**config.mk**
```make
export PLATFORM = ihp-sg13g2
export DESIGN_NAME = hit_detector
export DESIGN_NICKNAME = d
export VERILOG_FILES = /design/src/rtl/hit_detector.sv
export SDC_FILE = /design/constraint.sdc
export NUM_CORES = 1
export LEC_CHECK = 0
export BUFFER_PORTS_ARGS = -buffer_cell sg13g2_buf_4
export CORE_MARGIN = 20
export CORE_UTILIZATION = 64
export CTS_CLUSTER_SIZE = 6
export DETAILED_ROUTE_END_ITERATION = 8
export PLACE_DENSITY = 0.88
export REMOVE_ABC_BUFFERS = 1
export SKIP_CTS_REPAIR_TIMING = 1
export SLEW_MARGIN = 30
export SYNTH_ARGS = -nofsm -noshare
export SYNTH_HDL_FRONTEND = slang
export SYNTH_SLANG_ARGS = --single-unit
```
**constraint.sdc**
```tcl
create_clock -name clk -period 7.2 [get_ports clk]
set_input_delay 1.8 -clock clk [delete_from_list [all_inputs] [get_ports clk]]
set_output_delay 1.8 -clock clk [all_outputs]
set_load 0.05 [all_outputs]
```
**src/rtl/hit_detector.sv**
```systemverilog
// rtl/hit_detector.sv - per-frame bullet/player collision scanner
//
// On an accepted frame_start the block latches the player position and reads
// every entry of the bullet table (synchronous RAM, one cycle read latency),
// testing each valid bullet against a square hitbox around the player. The
// scan stops at the first hit and raises collision for one cycle.
//
// Ports:
//   clk, hard_reset    clock and synchronous active-high reset
//   game_en            scanning allowed only while high; falling aborts a scan
//   frame_start        one-cycle pulse that requests a scan
//   player_x/player_y  player centre, latched when a scan is accepted
//   bullet_rd_en       bullet RAM read enable (registered)
//   bullet_addr        bullet RAM read address (registered, holds when idle)
//   bullet_data        {valid, x, y} for the address issued one cycle earlier
//   collision          one-cycle pulse on the first hit of a scan
//   hit_index          index of the last bullet that hit, held until next hit
//   scan_busy          high while a scan is in progress
//   frame_overrun      sticky: frame_start arrived while a scan was running
module hit_detector #(
    parameter int NUM_BULLETS = 64,
    parameter int ADDR_W      = 6,
    parameter int COORD_W     = 10,
    parameter int HIT_RADIUS  = 3
) (
    input  logic                 clk,
    input  logic                 hard_reset,
    input  logic                 game_en,
    input  logic                 frame_start,
    input  logic [COORD_W-1:0]   player_x,
    input  logic [COORD_W-1:0]   player_y,
    output logic                 bullet_rd_en,
    output logic [ADDR_W-1:0]    bullet_addr,
    input  logic [2*COORD_W:0]   bullet_data,
    output logic                 collision,
    output logic [ADDR_W-1:0]    hit_index,
    output logic                 scan_busy,
    output logic                 frame_overrun
);

    typedef enum logic [1:0] {
        IDLE  = 2'd0,
        SCAN  = 2'd1,
        DRAIN = 2'd2
    } state_t;

    localparam logic [ADDR_W-1:0]  LAST_ADDR = ADDR_W'(NUM_BULLETS - 1);
    localparam logic [COORD_W:0]   RADIUS    = (COORD_W + 1)'(HIT_RADIUS);

    state_t              state, state_nxt;
    logic [COORD_W-1:0]  px_q, py_q, px_nxt, py_nxt;
    logic                rd_en_nxt, busy_nxt, coll_nxt, ovr_nxt;
    logic [ADDR_W-1:0]   addr_nxt, hit_idx_nxt;

    // Tracks which address the current bullet_data belongs to.
    logic                cmp_pending;
    logic [ADDR_W-1:0]   cmp_idx;

    // Absolute differences are taken one bit wider so that positions at
    // opposite ends of the coordinate range never alias to a near miss.
    logic [COORD_W:0]    bx_w, by_w, px_w, py_w, dx, dy;
    logic                hit;

    assign bx_w = {1'b0, bullet_data[2*COORD_W-1:COORD_W]};
    assign by_w = {1'b0, bullet_data[COORD_W-1:0]};
    assign px_w = {1'b0, px_q};
    assign py_w = {1'b0, py_q};
    assign dx   = (bx_w >= px_w) ? (bx_w - px_w) : (px_w - bx_w);
    assign dy   = (by_w >= py_w) ? (by_w - py_w) : (py_w - by_w);
    assign hit  = cmp_pending && bullet_data[2*COORD_W] &&
                  (dx <= RADIUS) && (dy <= RADIUS);

    always_comb begin
        state_nxt   = state;
        rd_en_nxt   = bullet_rd_en;
        addr_nxt    = bullet_addr;
        busy_nxt    = scan_busy;
        coll_nxt    = 1'b0;
        hit_idx_nxt = hit_index;
        px_nxt      = px_q;
        py_nxt      = py_q;
        ovr_nxt     = frame_overrun | (frame_start & scan_busy);

        case (state)
            IDLE: begin
                if (frame_start && game_en) begin
                    state_nxt = SCAN;
                    rd_en_nxt = 1'b1;
                    addr_nxt  = '0;
                    busy_nxt  = 1'b1;
                    px_nxt    = player_x;
                    py_nxt    = player_y;
                end
            end
            SCAN: begin
                if (!game_en) begin
                    // Abort wins over a hit compared in the same cycle.
                    state_nxt = IDLE;
                    rd_en_nxt = 1'b0;
                    busy_nxt  = 1'b0;
                end else if (hit) begin
                    // The read issued this cycle is speculative and dropped.
                    state_nxt   = IDLE;
                    rd_en_nxt   = 1'b0;
                    busy_nxt    = 1'b0;
                    coll_nxt    = 1'b1;
                    hit_idx_nxt = cmp_idx;
                end else if (bullet_addr == LAST_ADDR) begin
                    state_nxt = DRAIN;
                    rd_en_nxt = 1'b0;
                end else begin
                    addr_nxt = bullet_addr + 1'b1;
                end
            end
            DRAIN: begin
                // Final compare of the last entry; the scan ends either way.
                state_nxt = IDLE;
                rd_en_nxt = 1'b0;
                busy_nxt  = 1'b0;
                if (game_en && hit) begin
                    coll_nxt    = 1'b1;
                    hit_idx_nxt = cmp_idx;
                end
            end
            default: begin
                state_nxt = IDLE;
                rd_en_nxt = 1'b0;
                busy_nxt  = 1'b0;
            end
        endcase
    end

    always_ff @(posedge clk) begin
        if (hard_reset) begin
            state         <= IDLE;
            bullet_rd_en  <= 1'b0;
            bullet_addr   <= '0;
            scan_busy     <= 1'b0;
            collision     <= 1'b0;
            hit_index     <= '0;
            frame_overrun <= 1'b0;
            px_q          <= '0;
            py_q          <= '0;
            cmp_pending   <= 1'b0;
            cmp_idx       <= '0;
        end else begin
            state         <= state_nxt;
            bullet_rd_en  <= rd_en_nxt;
            bullet_addr   <= addr_nxt;
            scan_busy     <= busy_nxt;
            collision     <= coll_nxt;
            hit_index     <= hit_idx_nxt;
            frame_overrun <= ovr_nxt;
            px_q          <= px_nxt;
            py_q          <= py_nxt;
            cmp_pending   <= bullet_rd_en;
            cmp_idx       <= bullet_addr;
        end
    end

endmodule

```
== Word level (Yosys, flattened, before mapping) ==
Index checks and enable logic that the tools add are counted.
W data, S select, Z words.
Storage, ports and cells
  register bits after elaboration: 45
  word-level logic and storage cells: 74
Operators by class
  add/subtract/negate cells: 5
  $lt $le $gt $ge: 4
  equality and inequality tests: 11
  multiplexer cells: 28
  bitwise operators: 2
  reductions and logical operators: 13
Operators with widths (number)
  $sub A10 B10 Y11: 4
  $mux W6: 7
  $pmux W6 S2: 2
  $le A11 B2 Y1 const B: 2
  $mux W11: 2
  $ge A10 B10 Y1: 2
  $ne A2 B2 Y1 const B: 6
  $mux W1: 9
  $mux W2: 4
  $add A6 B1 Y6 const B: 1
  $eq A6 B6 Y1 const B: 1
  $pmux W1 S2: 3
  $reduce_and A2 Y1: 3
  $logic_and A1 B1 Y1: 5
  $reduce_and A5 Y1: 1
  $ne A4 B4 Y1 const B: 1
  $pmux W2 S2: 1
  $reduce_and A4 Y1: 1
  $reduce_bool A2 Y1: 2
  $ne A3 B3 Y1 const B: 1
  $eq A2 B1 Y1 const B: 1
  $eq A2 B2 Y1 const B: 1
  $logic_not A2 Y1: 1
  $and A1 B1 Y1: 1
  $or A1 B1 Y1: 1

== Logic depth before layout (Yosys ltp) ==
Gate-level depths: netlist of run 1.
  depth in word-level cells: 8
  depth in mapped cells: 15
  gate-level depth less buffers: 11

== Worst setup path before layout of run 1 ==
No wires, ideal clock.
  path kind: input -> register
  start point: input bullet_data[8]
  end point: register hit_index[1]
  arrival: 3.660 ns
  data required time: 7.071 ns
  path slack: 3.411 ns
  cell stages on the path: 15
  buffers on the path: 4
  cells stage by stage: buf_8 -> xor2_1 -> nor3_2 -> and4_1 -> a221oi_1 -> buf_4 -> buf_16 -> and2_1 -> nand4_1 -> a221oi_1 -> nand4_1 -> nor4_2 -> buf_8 -> nand2b_1 -> a21oi_2
On the way
  cells in the longest elaborated chain, start to end: 7
RTL lines
  start, declared: RTL line 34  | input logic [2*COORD_W:0] bullet_data,
  $sub A10 B10 Y11 or $ge A10 B10 Y1 (tied branches): RTL line 69  | assign dy = (by_w >= py_w) ? (by_w - py_w) : (py_w - by_w);
  $mux W11 (*): RTL line 69
  $le A11 B2 Y1 (*): RTL line 71  | (dx <= RADIUS) && (dy <= RADIUS);
  $logic_and A1 B1 Y1 (*): RTL line 71
  $logic_and A1 B1 Y1: RTL line 120  | if (game_en && hit) begin
  $ne A2 B2 Y1 (no line)
  $reduce_and A4 Y1 (no line) (*)
  end signal, assigned: RTL line 152  | hit_index <= hit_idx_nxt;
  end, declared: RTL line 36  | output logic [ADDR_W-1:0] hit_index,
Mark *: on every way between the ends. The rest lies on a longest branch, timed or not.
A chain may end at the register's enable or synchronous reset.

== Worst setup path in the final report of run 1 ==
  start point: input bullet_data[8]
  end point: register hit_index[3]
Same word-level chain as after synthesis.

==> flow_summary.toml, run 1 <==
[pwr]
power.density_mw_per_mm2 = 68.9
switching_share_pct = 22.9
p_clk_share_pct = 18.6
internal-power_uw = 434
p_leak_uw = 0.200
p_sw_uw = 129
pwr-share-comb_pct = 20.5
peakVddDrop_mv = 1.08
seqPwrFrac_pct = 60.9

[route]
firstDrtPassIters = 5
vias_per_cell = 6.34
first_iter_violations = 269
remaining_drc_errors = 0
vias = 4086
antenna_left = 0
wl_mm = 14.9
post_drt_wl_per_cell_um = 23.2

[run]
cap_violations = 0

[synthesis]
yosysSeqAreaShare_pct = 30.1
ys_ff_latch = 44
synthFlopType = "dfrbpq_1"
yosysTopAreaCell = "dfrbpq_1"
yosysUniqueCellTypes = 36
ys_warn_count = 1
synth_top_area_share_pct = 30.1
synth_area_leaders = "dfrbpq_1, nand2_1, a21oi_1, nor2b_1, o21ai_1"
avgSynthCellArea_sq_um = 13.1
syn_inst = 548
syn_area_sq_mm = 0.00716

[sta]
hold_violations = 0
timing.fmax_ghz = 0.224
max_slew.worst_pin.slew_ps = 514
setup-tns-final_ps = 0
period_share_pct = 62.1
skew_ps = 9.15
setup_viol_count_final = 0
fin_crit_ps = 4470
finalMaxSlewViolations = 0
rsz0062_at_grt = "no"
fin_ws_ps = 2730
slew-limit-headroom_pct = 79.5
drv_fanout = 0

[clock_network]
cts_num_sinks = 44
cts_made_buffers = 9
clk_pin_slew_ps = 50
clockRootBuffer = "buf_4"
htreeDepth = 3
clk_path_buf_depth = 2
clk_latency_ps = 230
cts_tree = "built"

[finish]
diodes = 0
drive_above_1_share_pct = 13.4
fin_nets = 687
layout_common_cells = "buf_4, nand2_1, a21oi_1, dfrbpq_1, tiehi"
fillCellCount = 521
areaGrowthSynthToFinish_pct = 14.1
seqCellArea_sq_mm = 0.00216
fin_util_pct = 76.1
multiInputGateArea_sq_mm = 0.00443
final_common_cell = "buf_4"

[setup_path]
crit_family = "simple AND/OR/NAND/NOR gates"
path_buf_inv = 3
worstSetupPathType = "input pin to flop"
start_kind = "input pin"
crit_chain = "buf_4 -> xor2_1 -> nor3_2 -> and4_1 -> a221oi_1 -> buf_1 -> mux2_1 -> a221oi_1 -> and4_1 -> nand4_1 -> nor4_2 -> buf_1 -> nand2b_1 -> a21oi_2"
required_ps = 7310
max_stage_delay_ps = 440
cp_data_arrival_time_ps = 4580
cpMaxStageDelayCell = "a221oi_1"
end_kind = "flop"
crit_path_max_fanout = 8

[place]
post-dp-hpwl_mm = 12.2
place_congestion = 0.525
pre_cts_slack_ps = 2580
numPortBuffers = 60

[status]
status = "finished clean"

[global_route]
gr-total-overflow = 0
grt_usage_pct = 9.49
grt_pass1_wl_mm = 23.6
grt_pass1_vias = 3918
grt_start_max_net_pins = 9
antenna_found_initial = 0

[floorplanning]
start_util_pct = 66.7
num_io_pins = 61
core_sq_mm = 0.0107
rows = 27
die_h_um = 146
taps = 0
die_w_um = 146
dieArea_sq_mm = 0.0212

[min_path]
hold_class = "flop to flop"
path summary, 6_finish.rpt:
check,startpoint,end,slack [ps],depth (start not counted)
worst min-delay path,cmp_idx[5],hit_index[5],290,2
worst max-delay path,bullet_data[8],hit_index[3],2730,14
worst max register to register,py_q[8],hit_index[3],4040,13
worst min register to register,cmp_idx[5],hit_index[5],290,2
through the flow:
step	hold WS [ps]	instances	instance area, sq um	total power, uW
after global placement	275	631	8020	455
final	293	644	8170	563
after CTS	288	644	8170	565
after global routing	298	644	8170	586
after floorplan	265	554	7020	419
after detailed placement	277	631	8020	460
flip-flops by register name, indices dropped and copies added (netlist names):
signal	flops
collision	1
hit_index	6
state	2
bullet_addr	6
px_q	10
frame_overrun	1
cmp_idx	6
py_q	10
scan_busy	1
cmp_pending	1
kinds of logic (layout without fill, tap and decap cells):
family | after synthesis | after routing | share of synthesized area (%)
other cells | 1 | 44 | 0.101
flops | 44 | 44 | 30.1
compound gates | 133 | 133 | 19.7
xor+xnor | 21 | 21 | 4.26
buf+inv | 58 | 111 | 7.83
mux | 10 | 10 | 2.54
simple gates | 281 | 281 | 35.5
tightest hold or removal path, stage by stage (launching register included):
cell and delay [ps]:
dfrbpq_1 180, nand2_2 30, a21oi_2 50
layout make-up:
type                            count  share of cell area [%]
Multi-Input combinational cell    445                    54.3
Sequential cell                    44                    26.4
Timing Repair Buffer               77                    12.2
Tie cell                           44                    3.91
Clock buffer                        9                    1.60
Inverter                           21                    1.40
Clock inverter                      4                   0.267
cell usage after synthesis (all sizes together), types with 4 or more instances:
cell type / count
buf: 37
and3: 6
a21o: 18
or2: 12
nand2b: 31
a21oi: 56
dfrbpq: 44
and4: 4
nor4: 10
a221oi: 18
nand3b: 5
nor3: 16
nand3: 24
xor2: 11
inv: 21
o21ai: 38
nor2: 38
or4: 4
nor2b: 40
xnor2: 10
nand2: 71
and2: 10
nand4: 7
mux2: 10
power groups by stage:
stage	clock (uW)	sequential, uW	combinational, uW
after floorplan	0	348	71.0
after global placement	0	347	109
after detailed placement	0	347	112
after CTS	109	343	113
after global routing	117	343	126
final	105	343	116
routing by layer:
metal / up-vias / track usage, % / routed length (um) / share of wire (%)
Metal1: 2073 / - / - / -
Metal4: 3 / 0.411 / 759 / 5.1
Metal3: 150 / 14.0 / 6200 / 41
Metal2: 1860 / 25.0 / 7950 / 53
Metal5: - / 0 / 27 / 0.18
(Power assumes the default switching activity.)
==> run 2, diff against run 1 <==
- ABC_AREA: default -> 1
- CORE_UTILIZATION: 64 -> 59
- PLACE_DENSITY: 0.88 -> 0.83
- clock period: 7.2 -> 4.5 ns (I/O delays scaled with it)
==> run 2 against run 1 <==
Compared with the run above: final area decreased by 6.5%; largest power group unchanged; area after synthesis fell by 12%; global-route usage shrank 0.98 points; count of clock-buffer cells in the layout unchanged; largest cell class unchanged.
==> flow_summary.toml, run 2 <==
[status]
status = "finished clean"

[route]
vias = 3597
first_iter_violations = 188
firstDrtPassIters = 4
post_drt_wl_per_cell_um = 18.5
metal4_length_um = 457
remaining_drc_errors = 0
wl_mm = 12.3
drt-metal2-wl_mm = 6.72
vias_per_cell = 5.43
antenna_left = 0
wl_metal3_mm = 5.08

[synthesis]
yosysTopAreaCell = "dfrbpq_1"
syn_inst = 543
synth_compound_gate_area_share_pct = 18.6
synth_area_leaders = "dfrbpq_1, nand2_1, a21oi_1, inv_1, nor2_1"
ys_warn_count = 1
synthSimpleGateAreaFrac_pct = 35.8
synth_comb_area_leader = "simple AND/OR/NAND/NOR gates"
yosysSeqAreaShare_pct = 34.2
avgSynthCellArea_sq_um = 11.6
synth_mux_area_share_pct = 0
synth_most_common_cell = "inv_1"
synthFlopType = "dfrbpq_1"
synthXorXnorAreaFrac_pct = 0.690
synth_top_area_share_pct = 34.2
yosysUniqueCellTypes = 30
ys_ff_latch = 44
synth_common_cells = "inv_1, nand2_1, nor2_1"
syn_area_sq_mm = 0.00631

[global_route]
grt_pass1_vias = 3513
antenna_found_initial = 0
gr-total-overflow = 0
grt_pass1_wl_mm = 20.2
grt_start_max_net_pins = 9
grt_usage_pct = 8.51

[clock_network]
cts_num_sinks = 44
cts_tree = "built"
clk_pin_slew_ps = 40
htreeDepth = 3
clk_path_buf_depth = 2
clk_latency_ps = 230
cts_made_buffers = 9
clockRootBuffer = "buf_4"

[sta]
fin_crit_ps = 3130
setup-tns-final_ps = 0
drv_fanout = 0
skew_ps = 8.68
finalMaxSlewViolations = 0
slew-limit-headroom_pct = 90.4
setup_viol_count_final = 0
timing.fmax_ghz = 0.320
hold_violations = 0
rsz0062_at_grt = "no"
max_slew.worst_pin.slew_ps = 241
period_share_pct = 69.5

[finish]
fin_nets = 706
areaGrowthSynthToFinish_pct = 21.1
fillCellCount = 521
layout_common_cells = "inv_1, nand2_1, buf_4, nor2_1, a21oi_1"
finalNonFillerCells = 663
diodes = 0
drive_above_1_share_pct = 19.9
reg_top3 = "px_q (10), py_q (10)"
fin_util_pct = 75.3
final_common_cell = "inv_1"

[setup_path]
crit_path_max_fanout = 8
end_kind = "flop"
start_kind = "input pin"
required_ps = 4600
worstSetupPathType = "input pin to flop"
cp_data_arrival_time_ps = 3230

[pwr]
power.density_mw_per_mm2 = 126
total_power_uw = 960
peakVddDrop_mv = 2.01
p_leak_uw = 0.194

[place]
place_inst = 650
post-dp-hpwl_mm = 10.5
numPortBuffers = 60
place_congestion = 0.506

[floorplanning]
rows = 26
num_io_pins = 61
dieArea_sq_mm = 0.0206
die_h_um = 143
die_w_um = 143
taps = 0
core_sq_mm = 0.0101
start_util_pct = 62.2

[min_path]
hold_class = "flop to flop"

[run]
cap_violations = 0
[run 2: cell families after synthesis]
family          after synthesis
simple gates                263
compound gates              122
buf+inv                     110
flops                        44
xor+xnor                      3
other cells                   1
[run 2: critical path, cell delays in order]
cell,delay (ps)
buf_4,70
xnor2_1,150
nand3_1,140
nand2_2,70
nand2_2,50
nand2_2,40
nand2_2,50
nand2_2,40
nand2_2,40
nand2_2,80
nand2_2,70
buf_1,180
nand2_2,60
nand3_1,100
nand2_1,70
nand3_1,110
nand2b_1,110
nor3_1,80
nand3_1,210
buf_1,190
o21ai_1,120
a21oi_1,50
[run 2: path summary, 6_finish.rpt]
check	startpoint	to	slack (ps)	depth (start not counted)
worst max-delay path	bullet_data[2]	hit_index[1]	1370	22
worst min register to register	frame_overrun	frame_overrun	290	2
worst max register to register	py_q[2]	hit_index[1]	2100	24
worst min-delay path	frame_overrun	frame_overrun	290	2
[run 2: power breakdown]
part	internal [uW]	switching (uW)	total, uW
Clock	76.3	89.8	166
Combinational	88.8	144	233
Sequential	552	8.75	561
Total	718	242	960
[run 2: layout make-up]
class | instances | area, sq um | share of cell area [%]
Clock buffer | 9 | 131 | 1.71
Clock inverter | 4 | 21.8 | 0.285
Inverter | 98 | 553 | 7.25
Multi-Input combinational cell | 388 | 3470 | 45.4
Sequential cell | 44 | 2160 | 28.2
Tie cell | 44 | 319 | 4.18
Timing Repair Buffer | 76 | 987 | 12.9
[run 2: through the flow]
| step | hold WS (ps) | instance area, sq um | setup WS (ps) |
|---|---|---|---|
| floorplan | 278 | 6500 | 1610 |
| global placement | 279 | 7480 | 1160 |
| detailed placement | 280 | 7480 | 1130 |
| CTS | 291 | 7640 | 1370 |
| global route | 313 | 7640 | 1090 |
| finish | 290 | 7640 | 1370 |
[run 2: routing by layer]
| metal | vias to the layer above | GRT usage (%) | part of all wire (%) |
|---|---|---|---|
| Metal1 | 1951 | - | - |
| Metal3 | 80 | 12.7 | 41 |
| Metal4 | 0 | 0.0920 | 3.7 |
| Metal5 | - | 0 | 0 |
| Metal2 | 1566 | 22.4 | 55 |
